`config.mk`:
```
export PLATFORM = asap7
export DESIGN_NAME = fetch_unit
export DESIGN_NICKNAME = d
export VERILOG_FILES = /design/src/rtl/fetch_unit.sv
export SDC_FILE = /design/constraint.sdc
export NUM_CORES = 1
export LEC_CHECK = 0
export BUFFER_PORTS_ARGS = -buffer_cell BUFx2_ASAP7_75t_R
export CAP_MARGIN = 10
export CORE_MARGIN = 1.2
export CORE_UTILIZATION = 35
export CORNER = WC
export CTS_BUF_LIST = BUFx4_ASAP7_75t_R
export DETAILED_ROUTE_END_ITERATION = 12
export GPL_ROUTABILITY_DRIVEN = 0
export PLACE_DENSITY_LB_ADDON = 0.3
export SKIP_CTS_REPAIR_TIMING = 1
export SYNTH_ARGS = -nofsm -noshare
export SYNTH_HDL_FRONTEND = slang
export SYNTH_SLANG_ARGS = --single-unit
```
`constraint.sdc`:
```
# times in ps, capacitances in fF
create_clock -name CLK -period 890 [get_ports CLK]
set_input_delay 133.5 -clock CLK [delete_from_list [all_inputs] [get_ports CLK]]
set_output_delay 133.5 -clock CLK [all_outputs]
set_load 10 [all_outputs]
```
`src/rtl/fetch_unit.sv`:
```
// fetch_unit: instruction fetch stage between the PC and decode.
// Issues single-outstanding req/gnt/rvalid transactions, pulses PC_ADV on grant,
// and buffers {instr, pc} pairs in a 2-entry prefetch FIFO. FLUSH discards
// buffered entries and any in-flight fetch.
// Optional feature: define FETCH_PERF_CNT_EN to enable the fetch stall counter.
`timescale 1ns/1ps
module fetch_unit #(
  parameter int unsigned FIFO_DEPTH = 2
) (
  input  logic        CLK,
  input  logic        RES,
  input  logic [31:0] PC_IN,
  output logic        PC_ADV,
  input  logic        FLUSH,
  output logic        INSTR_REQ,
  output logic [31:0] INSTR_ADDR,
  input  logic        INSTR_GNT,
  input  logic        INSTR_RVALID,
  input  logic [31:0] INSTR_RDATA,
  output logic        IF_VALID,
  output logic [31:0] IF_INSTR,
  output logic [31:0] IF_PC,
  input  logic        ID_READY,
  output logic [31:0] FETCH_STALL_CNT
);

  localparam int unsigned XLEN  = 32;
  localparam int unsigned CNT_W = 2;
  localparam logic [XLEN-1:0] NOP_INSTR = 32'h0000_0013;

  typedef struct packed {
    logic [XLEN-1:0] instr;
    logic [XLEN-1:0] pc;
  } fifo_entry_t;

  typedef enum logic [2:0] {
    IDLE,
    REQ,
    WAIT,
    DROP_REQ,
    DROP_RSP
  } state_e;

  state_e            state_q, state_d;
  logic [XLEN-1:0]   addr_q, addr_d;
  logic              rd_ptr_q, rd_ptr_d;
  logic              wr_ptr_q, wr_ptr_d;
  logic [CNT_W-1:0]  count_q, count_d;
  fifo_entry_t       fifo_q [FIFO_DEPTH];
  fifo_entry_t       fifo_d [FIFO_DEPTH];

  logic              empty;
  logic              pop;
  logic              push;
  logic [CNT_W-1:0]  occ_after;

  // Decode-side handshake and occupancy after this cycle's push/pop
  assign empty     = (count_q == '0);
  assign IF_VALID  = !empty && !FLUSH;
  assign pop       = IF_VALID && ID_READY;
  assign occ_after = count_q + CNT_W'(1) - CNT_W'(pop);

  assign INSTR_REQ  = (state_q == REQ) || (state_q == DROP_REQ);
  assign INSTR_ADDR = addr_q;
  assign PC_ADV     = (state_q == REQ) && INSTR_GNT && !FLUSH;
  assign IF_INSTR   = empty ? NOP_INSTR : fifo_q[rd_ptr_q].instr;
  assign IF_PC      = empty ? '0 : fifo_q[rd_ptr_q].pc;

  // Fetch FSM: next state, request address capture and push decision
  always_comb begin
    state_d = state_q;
    addr_d  = addr_q;
    push    = 1'b0;
    case (state_q)
      IDLE: begin
        if (!FLUSH && (count_q < CNT_W'(FIFO_DEPTH))) begin
          state_d = REQ;
          addr_d  = PC_IN;
        end
      end
      REQ: begin
        if (INSTR_GNT) begin
          state_d = FLUSH ? DROP_RSP : WAIT;
        end else if (FLUSH) begin
          state_d = DROP_REQ;
        end
      end
      WAIT: begin
        if (INSTR_RVALID) begin
          push = !FLUSH;
          if (!FLUSH && (occ_after < CNT_W'(FIFO_DEPTH))) begin
            state_d = REQ;
            addr_d  = PC_IN;
          end else begin
            state_d = IDLE;
          end
        end else if (FLUSH) begin
          state_d = DROP_RSP;
        end
      end
      DROP_REQ: begin
        if (INSTR_GNT) begin
          state_d = DROP_RSP;
        end
      end
      DROP_RSP: begin
        if (INSTR_RVALID) begin
          state_d = IDLE;
        end
      end
      default: state_d = IDLE;
    endcase
  end

  // Prefetch FIFO pointer/count/data update; flush wins over push and pop
  always_comb begin
    rd_ptr_d = rd_ptr_q;
    wr_ptr_d = wr_ptr_q;
    count_d  = count_q;
    fifo_d   = fifo_q;
    if (FLUSH) begin
      rd_ptr_d = 1'b0;
      wr_ptr_d = 1'b0;
      count_d  = '0;
    end else begin
      if (push) begin
        fifo_d[wr_ptr_q] = '{instr: INSTR_RDATA, pc: addr_q};
        wr_ptr_d         = !wr_ptr_q;
      end
      if (pop) begin
        rd_ptr_d = !rd_ptr_q;
      end
      count_d = count_q + CNT_W'(push) - CNT_W'(pop);
    end
  end

  // State, address and FIFO registers
  always_ff @(posedge CLK or posedge RES) begin
    if (RES) begin
      state_q  <= IDLE;
      addr_q   <= '0;
      rd_ptr_q <= 1'b0;
      wr_ptr_q <= 1'b0;
      count_q  <= '0;
      fifo_q   <= '{default: '0};
    end else begin
      state_q  <= state_d;
      addr_q   <= addr_d;
      rd_ptr_q <= rd_ptr_d;
      wr_ptr_q <= wr_ptr_d;
      count_q  <= count_d;
      fifo_q   <= fifo_d;
    end
  end

`ifdef FETCH_PERF_CNT_EN
  logic [XLEN-1:0] stall_cnt_q, stall_cnt_d;
  logic            stall_ev;

  // Stall events: request not granted, or response still outstanding
  always_comb begin
    stall_ev    = (INSTR_REQ && !INSTR_GNT) ||
                  (((state_q == WAIT) || (state_q == DROP_RSP)) && !INSTR_RVALID);
    stall_cnt_d = stall_cnt_q;
    if (stall_ev) begin
      stall_cnt_d = stall_cnt_q + XLEN'(1);
    end
  end

  // Free-running stall counter, cleared only by reset
  always_ff @(posedge CLK or posedge RES) begin
    if (RES) begin
      stall_cnt_q <= '0;
    end else begin
      stall_cnt_q <= stall_cnt_d;
    end
  end

  assign FETCH_STALL_CNT = stall_cnt_q;
`else
  assign FETCH_STALL_CNT = '0;
`endif

endmodule

```
Word level (Yosys, flattened, before mapping) --
Index checks and enable logic that the tools add are counted.
Word-level totals: flip-flop bits (word level) 167, input port bits 70, logic and storage cells 81, output and inout port bits 131
Cells by class: bitwise operators 3, equality and inequality tests 11, reductions and logical operators 20, magnitude comparators 5, multiplexer cells 29, add/sub/neg operators 4
Operator list (count):
- 64-bit two-way mux | 4
- 32-bit two-way mux | 5
- 128-bit bitwise mux | 1
- 64-bit demux with 1-bit select | 1
- 32-bit case mux with 2 select lines | 1
- 3-bit two-way mux | 8
- 3-bit case mux with 5 select lines | 1
- 2-bit != test, second input constant | 5
- 1-bit logical AND | 7
- 1-bit two-way mux | 7
- 3-bit by 2-bit equality test with 1-bit output, second input constant | 2
- 3-bit != test, second input constant | 2
- 2-bit nonzero test | 3
- 5-bit AND reduction | 1
- 2-bit >= comparator, second input constant | 2
- 1-bit logical NOT | 4
- 2-bit less-than comparator, second input constant | 2
- 1-bit NOT with 2-bit output | 2
- 4-bit AND reduction | 1
- 2-bit by 1-bit subtractor with 2-bit output | 2
- 3-bit by 1-bit equality test with 1-bit output, second input constant | 1
- 3-bit equality test, second input constant | 1
- 3-bit logical NOT | 1
- 2-bit by 1-bit adder with 2-bit output | 1
- 7 further kinds | 7

Depth between registers and ports, before layout --
Gate-level depths: netlist of the first run.
depth in word-level cells 10, mapped depth 8

Worst setup path before layout of the first run --
No wires, ideal clock.
path type register to output, from reg count_q[1], to out IF_PC[24], arrival time 351.1 ps, cell stages (with the launch flop) 7, setup slack 405.4 ps, data required time 756.5 ps, path through DFFASRHQNx1 -> BUFx2 -> NAND2x1 -> BUFx2 -> BUFx2 -> OA211x2 -> BUFx2
Between the ends: cells in the longest elaborated chain, start to end 2
Ends and longest elaborated chain:
- start, declared | line 48 | logic [CNT_W-1:0] count_q, count_d;
- start signal, assigned | line 151 | count_q <= count_d;
- 2-bit logical NOT | line 58 | assign empty = (count_q == '0);
- 32-bit two-way mux | line 67 | assign IF_PC = empty ? '0 : fifo_q[rd_ptr_q].pc;
- end, declared | line 22 | output logic [31:0] IF_PC,
No other way between the ends.

Worst setup path after layout of the first run --
from reg rd_ptr_q, to out IF_INSTR[25]
Between the ends: cells in the longest elaborated chain, start to end 5
Ends and longest elaborated chain:
- start, declared | line 46 | logic rd_ptr_q, rd_ptr_d;
- start signal, assigned | line 149 | rd_ptr_q <= rd_ptr_d;
- 1-bit NOT with 2-bit output (not written as such) | line 66 | assign IF_INSTR = empty ? NOP_INSTR : fifo_q[rd_ptr_q].instr;
- 64-bit two-way mux (3 in a row)
- 32-bit two-way mux | line 66
- end, declared | line 21 | output logic [31:0] IF_INSTR,
No other way between the ends. The select of a mux whose other input is x is not followed.

==> out/metrics.csv, run 1 <==
metric,value,unit
post-layout-total-power,0.000746,W
synth_area_leaders,"DFFASRHQNx1_ASAP7_75t_R 49%, NAND2x1_ASAP7_75t_R 14%, OA21x2_ASAP7_75t_R 13%",
ys.warnings.count,1,
initial_core_utilization,0.356,
fmaxAchievable,1390,MHz
post-route-period-util,0.811,
detail_route.wirelength,2690,um
final_nets,1238,
fp.dieW,21.6,um
clock_tree.htree_level_count,4,
number_of_cells_traversed_by_the_worst_register_to_register_path,6,
postSynthAreaPerCell,0.139,sq um
synth_cell_type_count,29,
unrepaired_setup_endpoints_after_global_routing,false,
num_rows,70,
tritoncts_clock_tree,done,
status,"complete, no violations",
seq_area_frac_synth,0.492,
count_of_filler_cells_inserted_in_the_layout,1875,
crit_slowest_cell,DFFASRHQNx1_ASAP7_75t_R,
dr.first_iter.drc_count,169,
stdcell_count,1321,
clk_root_buffer_cell,BUFx4_ASAP7_75t_R,
max-slew-margin-rel,0.211,
synth_top_area_frac,0.492,
leakage,1410,nW
syn_area,129,sq um
final-setup-viol-count,0,
max-clock-path-buffers,2,
final-hold-violation-count,0,
groute.usage.overall,0.0709,
report.final.slew_viol_count,0,
drt-vias-per-instance,6.39,
final_critical_path_required_period,721,ps
ant_nets,0,
area.growth.synth_to_final,13.2,%
pin_count,201,
crit_path_end_kind,primary output,
post_route_cells_drive_above_1_share,0.407,
path_class,flip-flop to primary output,
holdPathStages,2,
power_per_cell_area,5120,nW/um^2
fin_worst_skew,8.39,ps
regToRegSetupSlack,325,ps
cpPeakStageDelay,175,ps
critPathLaunchType,flip-flop,
firstDrtPassIters,3,
inserted_clock_buffers,17,
post_drt_wl_per_cell,2.03,um
synth_top_flop_cell,DFFASRHQNx1_ASAP7_75t_R,
antenna-diode-count,0,
syn_inst,925,
critPathMaxFanout,52,
drc_errors,0,
standard_cell_core_area,361,sq um
clock_latency,115,ps
placed_cells_incl_taps,1289,
worst-endpoint-required,757,ps
synth_async_sr_flop_share,1.00,
vias,8442,
maximum_number_of_pins_on_one_net_before_global_route_repair,84,
worst_ep_arrival_time,588,ps
cts.clk_slew.worst_paths,43,ps
timing.critical_path.cells,BUFx5 > NAND2x1 > OA211x2 > BUFx2,
timing.hold.worst.class,input pin to flip-flop,
timing.setup.tns,0,ps
fp.dieArea,466,sq um
via_count_of_the_first_global_routing_pass,7902,
timing.max_cap.violations,0,
yosys.area.top_type,DFFASRHQNx1_ASAP7_75t_R,
yosys_register_bits,167,
placement.io_buffers,168,
peakVddDrop,1260,uV
worst_slew_pin_slew,252,ps
detailed_place_hpwl,1780,um
clock_sink_count,167,
aggregate_global_routing_overflow,0,
grt_pass1_wl,4200,um
finalHoldWorstSlack,45.2,ps
die_h,21.6,um
==> state kept, by name, indices dropped and copies added (netlist names) <==
signal,cells
count_q,2
rd_ptr_q,1
wr_ptr_q,1
INSTR_ADDR,32
fifo_q,128
state_q,3
==> per-layer routing <==
layer	part of all wire	track usage	wire, um
M7	0	0	0
M6	0	0	0
M5	0.043	0.0235	115
M4	0.11	0.0317	292
M3	0.45	0.134	1220
M2	0.39	0.161	1060
==> synthesized netlist by cell type, drive strengths merged (3+ instances only) <==
cell / number
AND2: 8
AND3: 3
AND4: 3
AO21: 9
AOI21: 3
BUF: 153
DFFASRHQN: 167
INV: 102
NAND2: 203
OA21: 162
OA211: 61
OR2: 31
OR3: 6
==> kinds of logic (layout without fill, tap and decap cells) <==
family,count (synthesis),in the layout,synth area share
AO/OA/AOI/OAI,240,240,0.198
XOR/XNOR,3,3,0.00374
buffers and inverters,255,314,0.129
flip-flops,167,167,0.492
other,2,199,0.000679
AND/OR/NAND/NOR,258,258,0.177
==> cells in the final DEF (no fill, tap or decap), types with 2 or more instances in the layout <==
cell,count
INVx5_ASAP7_75t_R,2
DFFASRHQNx1_ASAP7_75t_R,167
BUFx5_ASAP7_75t_R,6
OA211x2_ASAP7_75t_R,61
BUFx3_ASAP7_75t_R,4
NAND2x1_ASAP7_75t_R,203
XNOR2x2_ASAP7_75t_R,2
AND2x2_ASAP7_75t_R,8
TIEHIx1_ASAP7_75t_R,167
OAI21x1_ASAP7_75t_R,2
AO21x1_ASAP7_75t_R,8
TIELOx1_ASAP7_75t_R,32
INVx2_ASAP7_75t_R,4
INVx4_ASAP7_75t_R,2
INVx6_ASAP7_75t_R,2
AND3x1_ASAP7_75t_R,3
AND4x1_ASAP7_75t_R,3
INVx3_ASAP7_75t_R,4
AOI21x1_ASAP7_75t_R,3
BUFx2_ASAP7_75t_R,170
INVx1_ASAP7_75t_R,101
OR3x1_ASAP7_75t_R,5
OA21x2_ASAP7_75t_R,162
OR2x2_ASAP7_75t_R,31
BUFx4_ASAP7_75t_R,19
==> layout make-up <==
type                    count  area, sq um  share of cell area
well taps                 140         4.08              0.0280
clock buffers              19         1.94              0.0133
flip-flops and latches    167         63.3               0.434
inverters                 102         4.53              0.0311
multi-input cells         501         48.7               0.334
tie cells                 199         8.70              0.0597
clock inverters            13         1.02             0.00700
repair buffers            180         13.4              0.0922
==> path summary, 6_finish.rpt <==
path,from,to
worst max-delay path,rd_ptr_q,IF_INSTR[25]
worst min-delay path,PC_IN[29],INSTR_ADDR[29]
worst max register to register,state_q[0],fifo_q[94]
worst min register to register,fifo_q[32],fifo_q[32]
max in group asynchronous,RES,fifo_q[103]
min in group asynchronous,RES,fifo_q[47]
==> critical path, delay by kind of cell, from the launching register on <==
family | cells | cell delay (ps)
buffers and inverters | 2 | 176
flip-flops | 1 | 175
AO/OA/AOI/OAI | 1 | 65
AND/OR/NAND/NOR | 1 | 26
==> per-stage QoR <==
stage | util | instance area [sq um] | setup slack, ps
CTS | 0.403 | 146 | 165
global route | 0.403 | 146 | 139
finish | 0.403 | 146 | 169
global placement | 0.395 | 143 | 310
floorplan | - | 137 | 370
detailed placement | 0.395 | 143 | 302
==> where the power goes <==
group | total (W) | leakage, nW | switching (W) | internal [W]
sequential | 0.000317 | 422 | 0.0000518 | 0.000265
combinational | 0.000331 | 942 | 0.000190 | 0.000140
clock | 0.0000974 | 46.9 | 0.0000624 | 0.0000350
total | 0.000746 | 1410 | 0.000304 | 0.000440
(Power assumes the default switching activity.)
==> run 2, diff against run 1 <==
--- a/config.mk
+++ b/config.mk
@@ -5,6 +5,7 @@
 export SDC_FILE = /design/constraint.sdc
 export NUM_CORES = 1
 export LEC_CHECK = 0
+export ABC_AREA = 1
 export BUFFER_PORTS_ARGS = -buffer_cell BUFx2_ASAP7_75t_R
 export CAP_MARGIN = 10
 export CORE_MARGIN = 1.2
==> constraint.sdc (replaced) <==
# times in ps, capacitances in fF
create_clock -name CLK -period 619 [get_ports CLK]
set_input_delay 92.85 -clock CLK [delete_from_list [all_inputs] [get_ports CLK]]
set_output_delay 92.85 -clock CLK [all_outputs]
set_load 10 [all_outputs]
==> run 2 against run 1 <==
Compared with the run above: total power is 59% higher; wire length grew 1.8%; die area shrank 3.0%; cell count is 4.5% higher; sequential power increased by 54%; utilization increased by 3.0 points; critical path type unchanged; worst setup slack worse by 130 ps; design area rose by 4.0%; first-iteration DRC count is 5.9% higher; hold slack lost 43 ps; critical endpoint is now IF_INSTR[29].
==> out/metrics.csv, run 2 <==
metric,value,unit
final_instance_area,152,sq um
ys.warnings.count,1,
die_h,21.3,um
unrepaired_setup_endpoints_after_global_routing,false,
path_class,flip-flop to primary output,
worst-endpoint-required,526,ps
detailed_place.area,144,sq um
fp.dieW,21.3,um
stdcell_count,1380,
crit_path_end_kind,primary output,
synth_top_area_frac,0.509,
finalHoldWorstSlack,2.36,ps
yosys_register_bits,167,
max-clock-path-buffers,2,
worst_ep_arrival_time,492,ps
post-route-period-util,0.945,
firstDrtPassIters,4,
regMostFlops,fifo_q,
synth_cell_type_count,28,
syn_inst,848,
yosys.cell_count.top_type,AO21x1_ASAP7_75t_R,
multi_input_area,49.4,sq um
clk_root_buffer_cell,BUFx4_ASAP7_75t_R,
clock_sink_count,167,
critPathMaxFanout,64,
crit_slowest_cell,DFFASRHQNx1_ASAP7_75t_R,
report.final.slew_viol_count,0,
drt-vias-per-instance,6.43,
max-slew-margin-rel,0.161,
critPathLaunchType,flip-flop,
fin_worst_skew,9.11,ps
ant_nets,0,
inserted_clock_buffers,17,
layout.cells.most_common,BUFx2_ASAP7_75t_R,
final_critical_path_required_period,585,ps
cpPeakStageDelay,110,ps
cts.clk_slew.worst_paths,41,ps
final-setup-viol-count,0,
synth_top_flop_cell,DFFASRHQNx1_ASAP7_75t_R,
clock_latency,116,ps
post-layout-total-power,0.00119,W
placement.io_buffers,168,
fmaxAchievable,1710,MHz
power_per_cell_area,7820,nW/um^2
clock_tree.htree_level_count,4,
grt_pass1_wl,4240,um
number_of_flip_flops_under_the_largest_register_name,128,
placed_cells_incl_taps,1282,
vias,8879,
post_route_cells_drive_above_1_share,0.246,
yosys.area.top_type,DFFASRHQNx1_ASAP7_75t_R,
timing.setup.tns,0,ps
syn_area,124,sq um
drc_errors,0,
groute.usage.overall,0.0731,
seq_area_frac_synth,0.509,
final-hold-violation-count,0,
synth.top_cells.by_count,"195 x AO21x1_ASAP7_75t_R, 167 x DFFASRHQNx1_ASAP7_75t_R, 144 x NOR2x1_ASAP7_75t_R, 74 x INVx1_ASAP7_75t_R, 72 x OAI21x1_ASAP7_75t_R",
aggregate_global_routing_overflow,0,
peakVddDrop,2990,uV
via_count_of_the_first_global_routing_pass,7945,
antenna-diode-count,0,
standard_cell_core_area,350,sq um
fp.dieArea,452,sq um
timing.critical_path.cells,AND2x2 > BUFx6f > AO21x1 > AOI21x1 > BUFx2,
worst_slew_pin_slew,268,ps
path_delay_family,buffers and inverters,
timing.hold.worst.class,input pin to asynchronous set/reset pin,
maximum_number_of_pins_on_one_net_before_global_route_repair,82,
timing.max_cap.violations,0,
tritoncts_clock_tree,done,
dr.first_iter.drc_count,179,
status,"complete, no violations",
post_drt_wl_per_cell,1.98,um
crit_buf_inv,2,
final_nets,1299,
area.sequential,63.3,sq um
detailed_place_hpwl,1890,um
synth_async_sr_flop_share,1.00,
postSynthAreaPerCell,0.147,sq um
area.growth.synth_to_final,21.9,%
most-common-layout-cells,"239 x BUFx2_ASAP7_75t_R, 194 x AO21x1_ASAP7_75t_R, 167 x DFFASRHQNx1_ASAP7_75t_R, 167 x TIEHIx1_ASAP7_75t_R, 144 x NOR2x1_ASAP7_75t_R",
leakage,1470,nW
initial_core_utilization,0.355,
num_rows,69,
count_of_filler_cells_inserted_in_the_layout,1818,
detail_route.wirelength,2730,um
synth_area_leaders,"DFFASRHQNx1_ASAP7_75t_R 51%, AO21x1_ASAP7_75t_R 14%, NOR2x1_ASAP7_75t_R 10%",
pin_count,201,
run 2: changes by cell type in the layout (fill, tap and decap cells not counted), moves of 6 or more:
| cell | before | now |
|---|---|---|
| OR2x2_ASAP7_75t_R | 31 | 2 |
| BUFx6f_ASAP7_75t_R | 0 | 6 |
| OA21x2_ASAP7_75t_R | 162 | 1 |
| BUFx2_ASAP7_75t_R | 170 | 239 |
| NOR2x1_ASAP7_75t_R | 1 | 144 |
| OA211x2_ASAP7_75t_R | 61 | 0 |
| INVx1_ASAP7_75t_R | 101 | 72 |
| AO21x1_ASAP7_75t_R | 8 | 194 |
| AND2x2_ASAP7_75t_R | 8 | 2 |
| AOI21x1_ASAP7_75t_R | 3 | 65 |
| OAI21x1_ASAP7_75t_R | 2 | 72 |
| NAND2x1_ASAP7_75t_R | 203 | 9 |
run 2: power breakdown:
part / leakage (nW) / internal, W / switching [W]
combinational: 986 / 0.000198 / 0.000360
sequential: 439 / 0.000411 / 0.0000757
clock: 47.3 / 0.0000504 / 0.0000895
run 2: area by class of cell:
cell class / instances / area share
repair buffers: 257 / 0.130
inverters: 77 / 0.0235
clock inverters: 13 / 0.00683
clock buffers: 19 / 0.0128
well taps: 138 / 0.0265
flip-flops and latches: 167 / 0.418
multi-input cells: 510 / 0.326
tie cells: 199 / 0.0574
run 2: worst paths after layout:
path | startpoint | slack [ps] | depth (start not counted) | end
setup / recovery | count_q[1] | 34 | 5 | IF_INSTR[29]
hold / removal | RES | 2 | 2 | fifo_q[84]
max in group asynchronous | RES | 387 | 3 | fifo_q[69]
min in group CLK | PC_IN[28] | 21 | 4 | INSTR_ADDR[28]
hold reg to reg | INSTR_ADDR[22] | 103 | 3 | INSTR_ADDR[22]
setup reg to reg | state_q[0] | 104 | 7 | fifo_q[12]
run 2: logic make-up (layout without fill, tap and decap cells):
| family | after synthesis | count (layout) | share of synthesized area |
|---|---|---|---|
| compound gates | 334 | 334 | 0.268 |
| xor+xnor | 1 | 1 | 0.00129 |
| other cells | 2 | 199 | 0.000703 |
| buf+inv | 169 | 366 | 0.0936 |
| simple gates | 175 | 175 | 0.128 |
| flops | 167 | 167 | 0.509 |
run 2: per-stage QoR:
step	util	setup slack [ps]
after CTS	0.419	-17.1
final	0.433	34.2
after floorplan	-	139
after global placement	0.410	122
after global routing	0.433	2.62
after detailed placement	0.410	112
run 2: worst register-to-register path: stages, from the launching register on:
cell and delay [ps]:
DFFASRHQNx1_ASAP7_75t_R 130, NAND2x2_ASAP7_75t_R 50, NOR2x2_ASAP7_75t_R 43, NAND2x2_ASAP7_75t_R 41, NOR2x2_ASAP7_75t_R 76, BUFx5_ASAP7_75t_R 91
NOR2x1_ASAP7_75t_R 26, AO21x1_ASAP7_75t_R 26
run 2: per-layer routing:
layer | wire, um | share of wire | track usage | vias to the layer above
M7 | 0 | 0 | 0 | -
M6 | 0 | 0 | 0 | 0
M5 | 107 | 0.039 | 0.0246 | 0
M4 | 232 | 0.085 | 0.0277 | 122
M3 | 1250 | 0.46 | 0.133 | 506
M2 | 1140 | 0.42 | 0.175 | 4955
M1 | - | - | - | 3296
